## src/rtl/spi_frame_shifter.sv

```systemverilog
// spi_frame_shifter: SPI mode-0 master datapath, one DATA_W-bit word per cs-low window
module spi_frame_shifter #(
  parameter int DATA_W = 16,
  parameter int CLK_DIV = 4
) (
  input  logic              clk,
  input  logic              rst_n,
  input  logic              cs,
  input  logic [DATA_W-1:0] tx_data,
  input  logic              miso,
  output logic              sclk,
  output logic              mosi,
  output logic              sent,
  output logic [DATA_W-1:0] rx_data,
  output logic              rx_valid,
  output logic              busy
);
  localparam int BW = $clog2(DATA_W);
  localparam int DW = $clog2(CLK_DIV + 1);
  localparam logic [BW-1:0] BIT_LAST = BW'(DATA_W - 1);
  localparam logic [DW-1:0] DIV_LAST = DW'(CLK_DIV - 1);
  typedef enum logic [1:0] {IDLE, SHIFT, DONE, WAIT_CS} state_t;
  state_t state;
  // the MSB goes straight to mosi at frame start, so only the remaining bits are queued
  logic [DATA_W-2:0] tx_shift;
  logic [DATA_W-1:0] rx_shift;
  logic [BW-1:0] bit_cnt;
  logic [DW-1:0] div_cnt;
  always_ff @(posedge clk) begin
    if (!rst_n) begin
      state <= IDLE;
      sclk <= 1'b0;
      mosi <= 1'b0;
      sent <= 1'b0;
      rx_valid <= 1'b0;
      busy <= 1'b0;
      rx_data <= '0;
      tx_shift <= '0;
      rx_shift <= '0;
      bit_cnt <= '0;
      div_cnt <= '0;
    end else begin
      sent <= 1'b0;
      rx_valid <= 1'b0;
      case (state)
        IDLE: begin
          sclk <= 1'b0;
          if (!cs) begin
            tx_shift <= tx_data[DATA_W-2:0];
            mosi <= tx_data[DATA_W-1];
            bit_cnt <= '0;
            div_cnt <= '0;
            busy <= 1'b1;
            state <= SHIFT;
          end
        end
        SHIFT: begin
          if (cs) begin
            state <= IDLE;
            sclk <= 1'b0;
            busy <= 1'b0;
          end else if (div_cnt != DIV_LAST) begin
            div_cnt <= div_cnt + DW'(1);
          end else begin
            div_cnt <= '0;
            sclk <= !sclk;
            if (!sclk) begin
              rx_shift <= {rx_shift[DATA_W-2:0], miso};
            end else if (bit_cnt != BIT_LAST) begin
              bit_cnt <= bit_cnt + BW'(1);
              mosi <= tx_shift[DATA_W-2];
              tx_shift <= tx_shift << 1;
            end else begin
              state <= DONE;
              sent <= 1'b1;
              rx_valid <= 1'b1;
              rx_data <= rx_shift;
            end
          end
        end
        DONE: begin
          busy <= 1'b0;
          state <= WAIT_CS;
        end
        WAIT_CS: begin
          sclk <= 1'b0;
          if (cs) state <= IDLE;
        end
        default: state <= IDLE;
      endcase
    end
  end
endmodule

```

## config.mk

```make
export PLATFORM = asap7
export DESIGN_NAME = spi_frame_shifter
export DESIGN_NICKNAME = d
export VERILOG_FILES = /design/src/rtl/spi_frame_shifter.sv
export SDC_FILE = /design/constraint.sdc
export NUM_CORES = 1
export LEC_CHECK = 0
export ABC_AREA = 1
export BUFFER_PORTS_ARGS = -buffer_cell BUFx2_ASAP7_75t_R
export CAP_MARGIN = 30
export CELL_PAD_IN_SITES_DETAIL_PLACEMENT = 0
export CELL_PAD_IN_SITES_GLOBAL_PLACEMENT = 2
export CORE_MARGIN = 0.5
export CORE_UTILIZATION = 40
export CORNER = TC
export DETAILED_ROUTE_END_ITERATION = 12
export PLACE_DENSITY = 0.85
export SLEW_MARGIN = 40
export SYNTH_ARGS = -nofsm -noshare
export SYNTH_HDL_FRONTEND = slang
export SYNTH_SLANG_ARGS = --single-unit
```

## constraint.sdc

```tcl
# times in ps, capacitances in fF
create_clock -name clk -period 317 [get_ports clk]
set_input_delay 47.55 -clock clk [delete_from_list [all_inputs] [get_ports clk]]
set_output_delay 47.55 -clock clk [all_outputs]
set_load 3 [all_outputs]
```

Word level (Yosys, flattened, before mapping)
Index checks and enable logic that the tools add are counted.
Widths: inputs -> output; s select.
{"block": "word_totals", "reg_bits": 60, "in_bits": 20, "out_inout_bits": 21, "elab_cells": 83}
{"block": "classes", "add_sub_neg": 2, "n_eq_ne": 15, "muxes": 36, "bitwise_logic": 6, "n_reduce_logical": 14}
{"op": "$mux 15", "count": 5}
{"op": "$pmux 15 s2", "count": 1}
{"op": "$mux 4", "count": 5}
{"op": "$ne 2x2->1 const B", "count": 7}
{"op": "$mux 2", "count": 6}
{"op": "$mux 1", "count": 10}
{"op": "$reduce_and 5->1", "count": 2}
{"op": "$mux 3", "count": 3}
{"op": "$ne 3x3->1 const B", "count": 3}
{"op": "$pmux 2 s4", "count": 1}
{"op": "$pmux 4 s2", "count": 1}
{"op": "$not 1->1", "count": 6}
{"op": "$pmux 3 s2", "count": 1}
{"op": "$reduce_and 3->1", "count": 2}
{"op": "$reduce_and 6->1", "count": 1}
{"op": "$reduce_or 5->1", "count": 1}
{"op": "$add 4x1->4 const B", "count": 1}
{"op": "$eq 2x2->1 const B", "count": 2}
{"op": "$ne 4x4->1 const B", "count": 1}
{"op": "$pmux 1 s2", "count": 2}
{"op": "$reduce_and 4->1", "count": 1}
{"op": "$reduce_bool 2->1", "count": 2}
{"op": "$add 3x1->3 const B", "count": 1}
{"op": "$ne 3x2->1 const B", "count": 1}
{"op": "7 further kinds", "count": 7}

Longest topological paths before layout
Gate-level depths: netlist of the first run.
{"block": "logic_depth", "word_depth": 6, "ltp_mapped": 9}

Worst setup path after synthesis of the first run
OpenSTA, ideal clock, no wires.
{"block": "synth_path", "path_type": "register -> register", "startpoint": "register bit_cnt[0]", "endpoint": "register rx_data[5]", "setup_time_ps": 20.2, "arrival_time_ps": 214.8, "slack_ps": 81.9, "path_stages_with_launch": 8, "period_less_slack_ps": 235.1, "cell_sequence": "DFFHQNx1 > NOR2x1 > NAND2x2 > NOR2x1 > NAND2x2 > BUFx6f > OAI21x1 > NOR2x2"}
{"block": "synth_via", "elab_chain_cells": 3}
{"item": "from (decl)", "line_no": "27", "source": "logic [BW-1:0] bit_cnt;"}
{"item": "from (signal assigned)", "line_no": "70", "source": "bit_cnt <= bit_cnt + BW'(1);"}
{"item": "$ne 4x4->1", "line_no": "69", "source": "end else if (bit_cnt != BIT_LAST) begin"}
{"item": "$not 1->1 (no line)"}
{"item": "$reduce_and 5->1 (no line)"}
{"item": "to (signal assigned)", "line_no": "77", "source": "rx_data <= rx_shift;"}
{"item": "to (decl)", "line_no": "14", "source": "output logic [DATA_W-1:0] rx_data,"}
Every way passes these cells.
A chain may end at the register's enable or synchronous reset.

Worst setup path in the final report of the first run
{"block": "layout_path", "startpoint": "register state[1]", "endpoint": "register rx_shift[12]"}
{"block": "layout_via", "elab_chain_cells": 2}
{"item": "from (decl)", "line_no": "23", "source": "state_t state;"}
{"item": "from (signal assigned)", "line_no": "31", "source": "state <= IDLE;"}
{"item": "from (signal assigned)", "line_no": "54", "source": "state <= SHIFT;"}
{"item": "from (signal assigned)", "line_no": "59", "source": "state <= IDLE;"}
{"item": "$eq 2x1->1", "line_no": "45", "source": "case (state)"}
{"item": "$reduce_and 4->1 (no line)"}
{"item": "to (signal assigned)", "line_no": "68", "source": "rx_shift <= {rx_shift[DATA_W-2:0], miso};"}
{"item": "to (decl)", "line_no": "26", "source": "logic [DATA_W-1:0] rx_shift;"}
Every way passes these cells.

==> impl_metrics.ini, run 1 <==
[layout]
diodes = 0
layout.nets = 442
final_util = 0.447
drive_gt1_frac = 0.319
most-common-layout-cells = OAI21x1 (70), DFFHQNx1 (60), INVx1 (56)
syn_to_final_growth_pct = 7.74
final_common_cell = OAI21x1

[timing]
fmax_ghz = 3.68
max_slew_margin = 0.570
hold_viol_final = 0
hold_ws_ps = 6.90
maxSlewViolCount = 0
setup_viol_count_final = 0
finalWorstSetupSlack_ps = 45.6
finClkSkew_ps = 4.12
rsz0062_at_grt = no
final.min_clock_period_ps = 271
worst_pin_slew_ps = 138
setup_tns_ps = 0
min_period_over_period = 0.856

[worst_setup_path]
worst_path_max_delay_cell = DFFHQNx1
cp-start-kind = flop
crit_arrival_ps = 327
critPathKind = flop to flop
path_cells = INVx8, NOR2x2, NAND2x2, NOR2x2, NAND2x2, AND2x2, NOR2x2
rrSetupSlack_ps = 46
crit_path_end_kind = flop
cp_max_fo = 33
cp.required_ps = 373
crit_path_max_incr_delay_ps = 75
cp_common_cell = NOR2x2
crit_buf_inv = 1
cp_top_family = simple AND/OR/NAND/NOR gates

[routing]
drc = 0
num_vias = 2949
avgViaCountPerCell = 5.79
routed_wl_microns = 735
wl_per_cell_microns = 1.44
drt_iter0_markers = 61
ant_nets = 0
drtPass1Iterations = 2

[clock_tree]
clock_latency_ps = 62
cts_hold_buffers = 0
clkSlewWorstSetupHoldPaths_ps = 22
root_buffer = BUFx4
post_cts_resized = 0
postCtsSetupBuffers = 0
numCtsBuffers = 9
clkSinkCount = 60
cts.path.max_buffers = 2
htree_levels = 3
cts_tree = done

[floorplanning]
die_y_microns = 12.4
coreArea_sq_um = 125
die-area_sq_um = 153
die_w_microns = 12.4
io_pins = 41
start_util = 0.415
row_count = 41

[global_routing]
grt_max_degree = 34
grt_first_pass_wirelength_microns = 1270
grtUsagem2 = 0.152
overflow = 0
busiest_layer = M2
use_m3 = 0.119
grtUsagem4 = 0.0192
grt_pass1_vias = 2973
track_usage = 0.0649

[place]
numPortBuffers = 40
dp_slack_ps = 48.3
hpwl_microns = 501
gp_congestion = 0.509

[logic_synthesis]
syn_area_per_cell_sq_um = 0.135
synth_comb_area_leader = simple AND/OR/NAND/NOR gates
synthXorXnorAreaFrac = 0
yosys.area_share.simple = 0.281
synth_area_sq_um = 51.8
synth_nets = 405
yosysSeqAreaShare = 0.338
synth-adder-area-share = 0.00253
synth_compound_area_frac = 0.235
synth_seq_cells = 60
syn_inst = 385
yosysWarningCount = 1
ys_types = 25

[pwr]
power_leakage_uw = 0.0487
powerDensity_nw_per_um2 = 9530
peakVddDrop_mv = 3.88
power_uw = 532

[min_path]
hp-class = input port to flop

[flow_run]
drv_cap = 0

[run_status]
outcome = complete, no violations
==> cell families after synthesis <==
| group | count (synthesis) |
|---|---|
| buffers and inverters | 87 |
| adder cells (fa/ha/maj) | 1 |
| flip-flops | 60 |
| AND/OR/NAND/NOR | 131 |
| AO/OA/AOI/OAI | 106 |
==> synth_stat cells (all sizes together) <==
master  count  share of area
OAI21      70           0.16
INV        62          0.057
DFFHQN     60           0.34
NOR2       48           0.10
AND2       34          0.061
NAND2      28          0.053
AOI21      26          0.059
BUF        25          0.086
NAND3      21          0.065
AO21        6          0.010
OA211       2         0.0045
OA21        2         0.0039
MAJ         1         0.0025
==> report_power, final <==
part           internal [uW]  switching, uW
clock                    101           83.8
sequential               234           6.19
combinational           34.3           71.5
total                    370            162
==> worst reg2reg max path, stage by stage (launching register included) <==
cell and delay, ps:
DFFHQNx1 75, INVx8 16, NOR2x2 17, NAND2x2 21
NOR2x2 14, NAND2x2 64, AND2x2 47, NOR2x2 12
==> flip-flops by register name (all words and copies together), names as in the netlist <==
name	cells
mosi	1
rx_shift	16
sclk	1
bit_cnt	4
rx_data	16
div_cnt	3
busy	1
tx_shift	15
state	2
rx_valid	1
==> layout make-up <==
class | count | area [sq um]
Tap cell | 82 | 2.39
Clock buffer | 14 | 1.72
Multi-Input combinational cell | 238 | 26.9
Fill cell | 670 | 69.1
Sequential cell | 60 | 17.5
Inverter | 62 | 2.96
Timing Repair Buffer | 51 | 4.23
Clock inverter | 2 | 0.146
==> per-stage QoR <==
stage / cells / instance area (sq um)
4_1_cts: 509 / 55.8
5_1_grt: 509 / 55.8
3_5_place_dp: 493 / 53.9
3_3_place_gp: 493 / 53.9
2_1_floorplan: 385 / 51.8
6_report: 509 / 55.8
==> worst paths after layout <==
path,from,end,cells past startpoint
max,state[1],rx_shift[12],7
min,miso,rx_shift[0],3
max reg2reg,state[1],rx_shift[12],7
min reg2reg,div_cnt[1],div_cnt[1],1
==> metal layers <==
metal	part of all wire	vias to the layer above	wire, microns
M1	-	1275	-
M2	0.46	1557	336
M3	0.44	89	327
M4	0.057	28	42
M5	0.038	0	28
M6	0	0	0
M7	0	-	0
Power figures use the tool's default switching activity.
==> inputs of run 2 (changes only) <==
CORE_MARGIN = unset   (was 0.5)
CORE_UTILIZATION = 35   (was 40)
PLACE_DENSITY = 0.77   (was 0.85)
==> impl_metrics.ini, run 2 (synthesis gave the netlist of run 1 again) <==
[place]
hpwl_microns = 541
numPortBuffers = 40
dp.cells = 499
gp_congestion = 0.518

[worst_setup_path]
crit_arrival_ps = 331
cp_max_fo = 32
cp-start-kind = flop
critPathKind = flop to flop
crit_path_end_kind = flop
cp.required_ps = 371
r2r_cells = 7

[layout]
layout.nets = 442
reg_top3 = rx_data (16), rx_shift (16), tx_shift (15)
diodes = 0
final_common_cell = OAI21x1
most-common-layout-cells = OAI21x1 (70), DFFHQNx1 (60), INVx1 (56)
final_util = 0.388
drive_gt1_frac = 0.317
syn_to_final_growth_pct = 7.80
stdcell_count = 514

[pwr]
peakVddDrop_mv = 2.58
power_leakage_uw = 0.0487
powerDensity_nw_per_um2 = 9380

[routing]
drt_iter0_markers = 58
num_vias = 2968
wl_m4_microns = 46
routed.top_layer = M5
drc = 0
drtPass1Iterations = 4
wl_per_cell_microns = 1.50
routed_wl_microns = 773
ant_nets = 0
dr_wl_m3_microns = 348
avgViaCountPerCell = 5.77
drt-m2-wl_microns = 351

[timing]
min_period_over_period = 0.872
rsz0062_at_grt = no
maxSlewViolCount = 0
setup_viol_count_final = 0
worst_pin_slew_ps = 103
max_slew_margin = 0.678
hold_viol_final = 0
fmax_ghz = 3.62
setup_tns_ps = 0
final.min_clock_period_ps = 277
finClkSkew_ps = 4.19

[clock_tree]
post_cts_resized = 0
numCtsBuffers = 9
clkSinkCount = 60
cts.path.max_buffers = 2
cts_hold_buffers = 0
root_buffer = BUFx4
htree_levels = 3
cts_tree = done
postCtsSetupBuffers = 0
clkSlewWorstSetupHoldPaths_ps = 22
clock_latency_ps = 62

[floorplanning]
die-area_sq_um = 201
io_pins = 41
row_count = 44
start_util = 0.360
die_y_microns = 14.2
die_w_microns = 14.2
coreArea_sq_um = 144

[global_routing]
track_usage = 0.0525
grt_pass1_vias = 3024
overflow = 0
grt_max_degree = 34
grt_first_pass_wirelength_microns = 1330

[flow_run]
drv_cap = 0

[run_status]
outcome = complete, no violations

[min_path]
hp-class = input port to flop
whs_path_depth = 3
[run 2: cell types whose count changed in the layout (fill, tap and decap cells not counted)]
| cell | change |
|---|---|
| BUFx3 | +1 |
| BUFx4f | -1 |
| BUFx6f | -1 |
| INVx3 | -1 |
| INVx5 | +1 |
[run 2: worst paths after layout]
check	start	to	slack (ps)
worst min-delay path	miso	rx_shift[0]	6
worst max-delay path	state[0]	tx_shift[9]	40
worst max register to register	state[0]	tx_shift[9]	40
worst min register to register	div_cnt[1]	div_cnt[1]	54
[run 2: power breakdown]
group	internal, uW	total, uW	switching [uW]
Sequential	234	241	6.60
Clock	96.5	179	82.6
Combinational	32.7	104	70.8
[run 2: area by class of cell]
cell class / count / area, sq um
clock buffer: 13 / 1.60
clock inverter: 2 / 0.175
fill: 733 / 87.9
inverter: 62 / 2.96
multi-input combinational: 238 / 26.9
sequential: 60 / 17.5
tap: 88 / 2.57
timing repair buffer: 51 / 4.17
[run 2: through the flow]
step | hold slack, ps | total power, uW | instance area, sq um | setup WS, ps
floorplan | 52.5 | 362 | 51.8 | 81.9
global placement | 53.7 | 355 | 54.0 | 53.5
detailed placement | 54.7 | 355 | 54.0 | 51.2
CTS | 3.96 | 530 | 55.8 | 47.7
global route | 3.21 | 541 | 55.8 | 34.4
finish | 6.12 | 524 | 55.8 | 40.5
[run 2: per-layer routing]
layer,vias to the layer above,global-route usage
M4,28,0.0205
M6,0,0
M2,1600,0.119
M1,1274,-
M3,66,0.0965
M5,0,0.0219
M7,-,0
[run 2: critical path, stage by stage, from the launching register on]
cell and delay, ps:
DFFHQNx1 86, INVx3 34, NAND2x2 19, BUFx6f 33, NAND2x1 28, OAI21x1 17
NAND3x1 22, AOI21x1 12
==> inputs of run 3 (changes only) <==
CORE_UTILIZATION = 25   (was 35)
PLACE_DENSITY = 0.6   (was 0.77)
==> impl_metrics.ini, run 3 (synthesis gave the netlist of run 1 again) <==
[clock_tree]
clock_latency_ps = 62
postCtsSetupBuffers = 0
clkSinkCount = 60
root_buffer = BUFx4
cts.path.max_buffers = 2
htree_levels = 3
clkSlewWorstSetupHoldPaths_ps = 21
numCtsBuffers = 9
cts_tree = done
post_cts_resized = 0
cts_hold_buffers = 0

[floorplanning]
die-area_sq_um = 269
die_w_microns = 16.4
row_count = 53
io_pins = 41
start_util = 0.252
coreArea_sq_um = 206
die_y_microns = 16.4

[worst_setup_path]
crit_arrival_ps = 322
crit_path_end_kind = flop
crit_path_max_incr_delay_ps = 71
cp_top_family = simple AND/OR/NAND/NOR gates
cp-start-kind = flop
cp_max_fo = 33
worst_path_max_delay_cell = DFFHQNx1
crit_buf_inv = 1
critPathKind = flop to flop
path_cells = NOR2x1, NAND2x2, NOR2x1, NAND2x2, BUFx6f, AND2x2, NOR2x2
cp.required_ps = 375

[timing]
setup_tns_ps = 0
final.min_clock_period_ps = 264
max_slew_margin = 0.688
worst_pin_slew_ps = 99.7
hold_ws_ps = 8.86
fmax_ghz = 3.79
setup_viol_count_final = 0
rsz0062_at_grt = no
min_period_over_period = 0.832
maxSlewViolCount = 0
hold_viol_final = 0
finClkSkew_ps = 4.24

[routing]
routed.top_layer = M5
wl_per_cell_microns = 1.58
wl_m4_microns = 58
num_vias = 2926
drt_iter0_markers = 40
dr_wl_m3_microns = 377
drtPass1Iterations = 2
ant_nets = 0
drc = 0
avgViaCountPerCell = 5.51
routed_wl_microns = 838
drt-m2-wl_microns = 359

[layout]
drive_gt1_frac = 0.315
final_util = 0.273
final_common_cell = OAI21x1
most-common-layout-cells = OAI21x1 (70), DFFHQNx1 (60), INVx1 (56)
fillers = 973
syn_to_final_growth_pct = 8.19
diodes = 0
stdcell_area_sq_um = 56.0
layout.nets = 441
stdcell_count = 531
reg_top3 = rx_data (16), rx_shift (16), tx_shift (15)

[place]
numPortBuffers = 40
dp.cells = 516
hpwl_microns = 561
place_area_sq_um = 54.5
gp_congestion = 0.508

[global_routing]
grt_pass1_vias = 3091
track_usage = 0.0422
grt_max_degree = 36
overflow = 0
grt_first_pass_wirelength_microns = 1420

[pwr]
swShare = 0.317
clock_power_share = 0.312
p_sw_uw = 159
internal-power_uw = 343
power_leakage_uw = 0.0480
powerDensity_nw_per_um2 = 8970
peakVddDrop_mv = 2.17
seqPwrFrac = 0.480
p_comb_frac = 0.209

[run_status]
outcome = complete, no violations

[min_path]
hp-class = input port to flop

[flow_run]
drv_cap = 0
-- run 3: cell types whose count changed in the layout (fill, tap and decap cells not counted) --
cell    before  now
BUFx10       3    0
BUFx2       41   42
BUFx3        6    4
BUFx4f       0    3
BUFx6f       5    6
INVx5        1    0
-- run 3: metrics by stage --
stage / setup WS (ps) / total power, uW
2_1_floorplan: 81.9 / 362
3_3_place_gp: 57.7 / 357
3_5_place_dp: 54.8 / 356
4_1_cts: 53.6 / 510
5_1_grt: 40.8 / 523
6_report: 53.3 / 502
-- run 3: layer usage --
layer  vias up  GRT usage
M7           -          0
M6           0          0
M5           0     0.0208
M4          33     0.0185
M3          73     0.0786
M2        1548     0.0904
M1        1272          -
-- run 3: worst reg2reg max path: stages, from the launching register on --
cell and delay [ps]:
DFFHQNx1 71, NOR2x1 36, NAND2x2 28, NOR2x1 22, NAND2x2 14, BUFx6f 35
AND2x2 43, NOR2x2 11
-- run 3: final timing paths --
kind	from	to	slack [ps]	depth (start not counted)
setup / recovery	bit_cnt[0]	rx_data[6]	53	7
hold / removal	miso	rx_shift[0]	9	3
setup reg to reg	bit_cnt[0]	rx_data[6]	53	7
hold reg to reg	bit_cnt[3]	bit_cnt[3]	55	1
-- run 3: power by group through the flow --
stage	clock [uW]	sequential, uW	combinational [uW]
global placement	0	250	107
finish	157	241	105
detailed placement	0	250	106
global route	170	241	112
floorplan	0	248	114
CTS	163	241	107
-- run 3: area by class of cell --
cell class	count	area, sq um	area share
sequential	60	17.5	0.312
tap	106	3.09	0.0552
clock buffer	14	1.41	0.0252
timing repair buffer	50	4.14	0.0739
clock inverter	1	0.0729	0.00130
multi-input combinational	238	26.9	0.479
inverter	62	2.96	0.0528
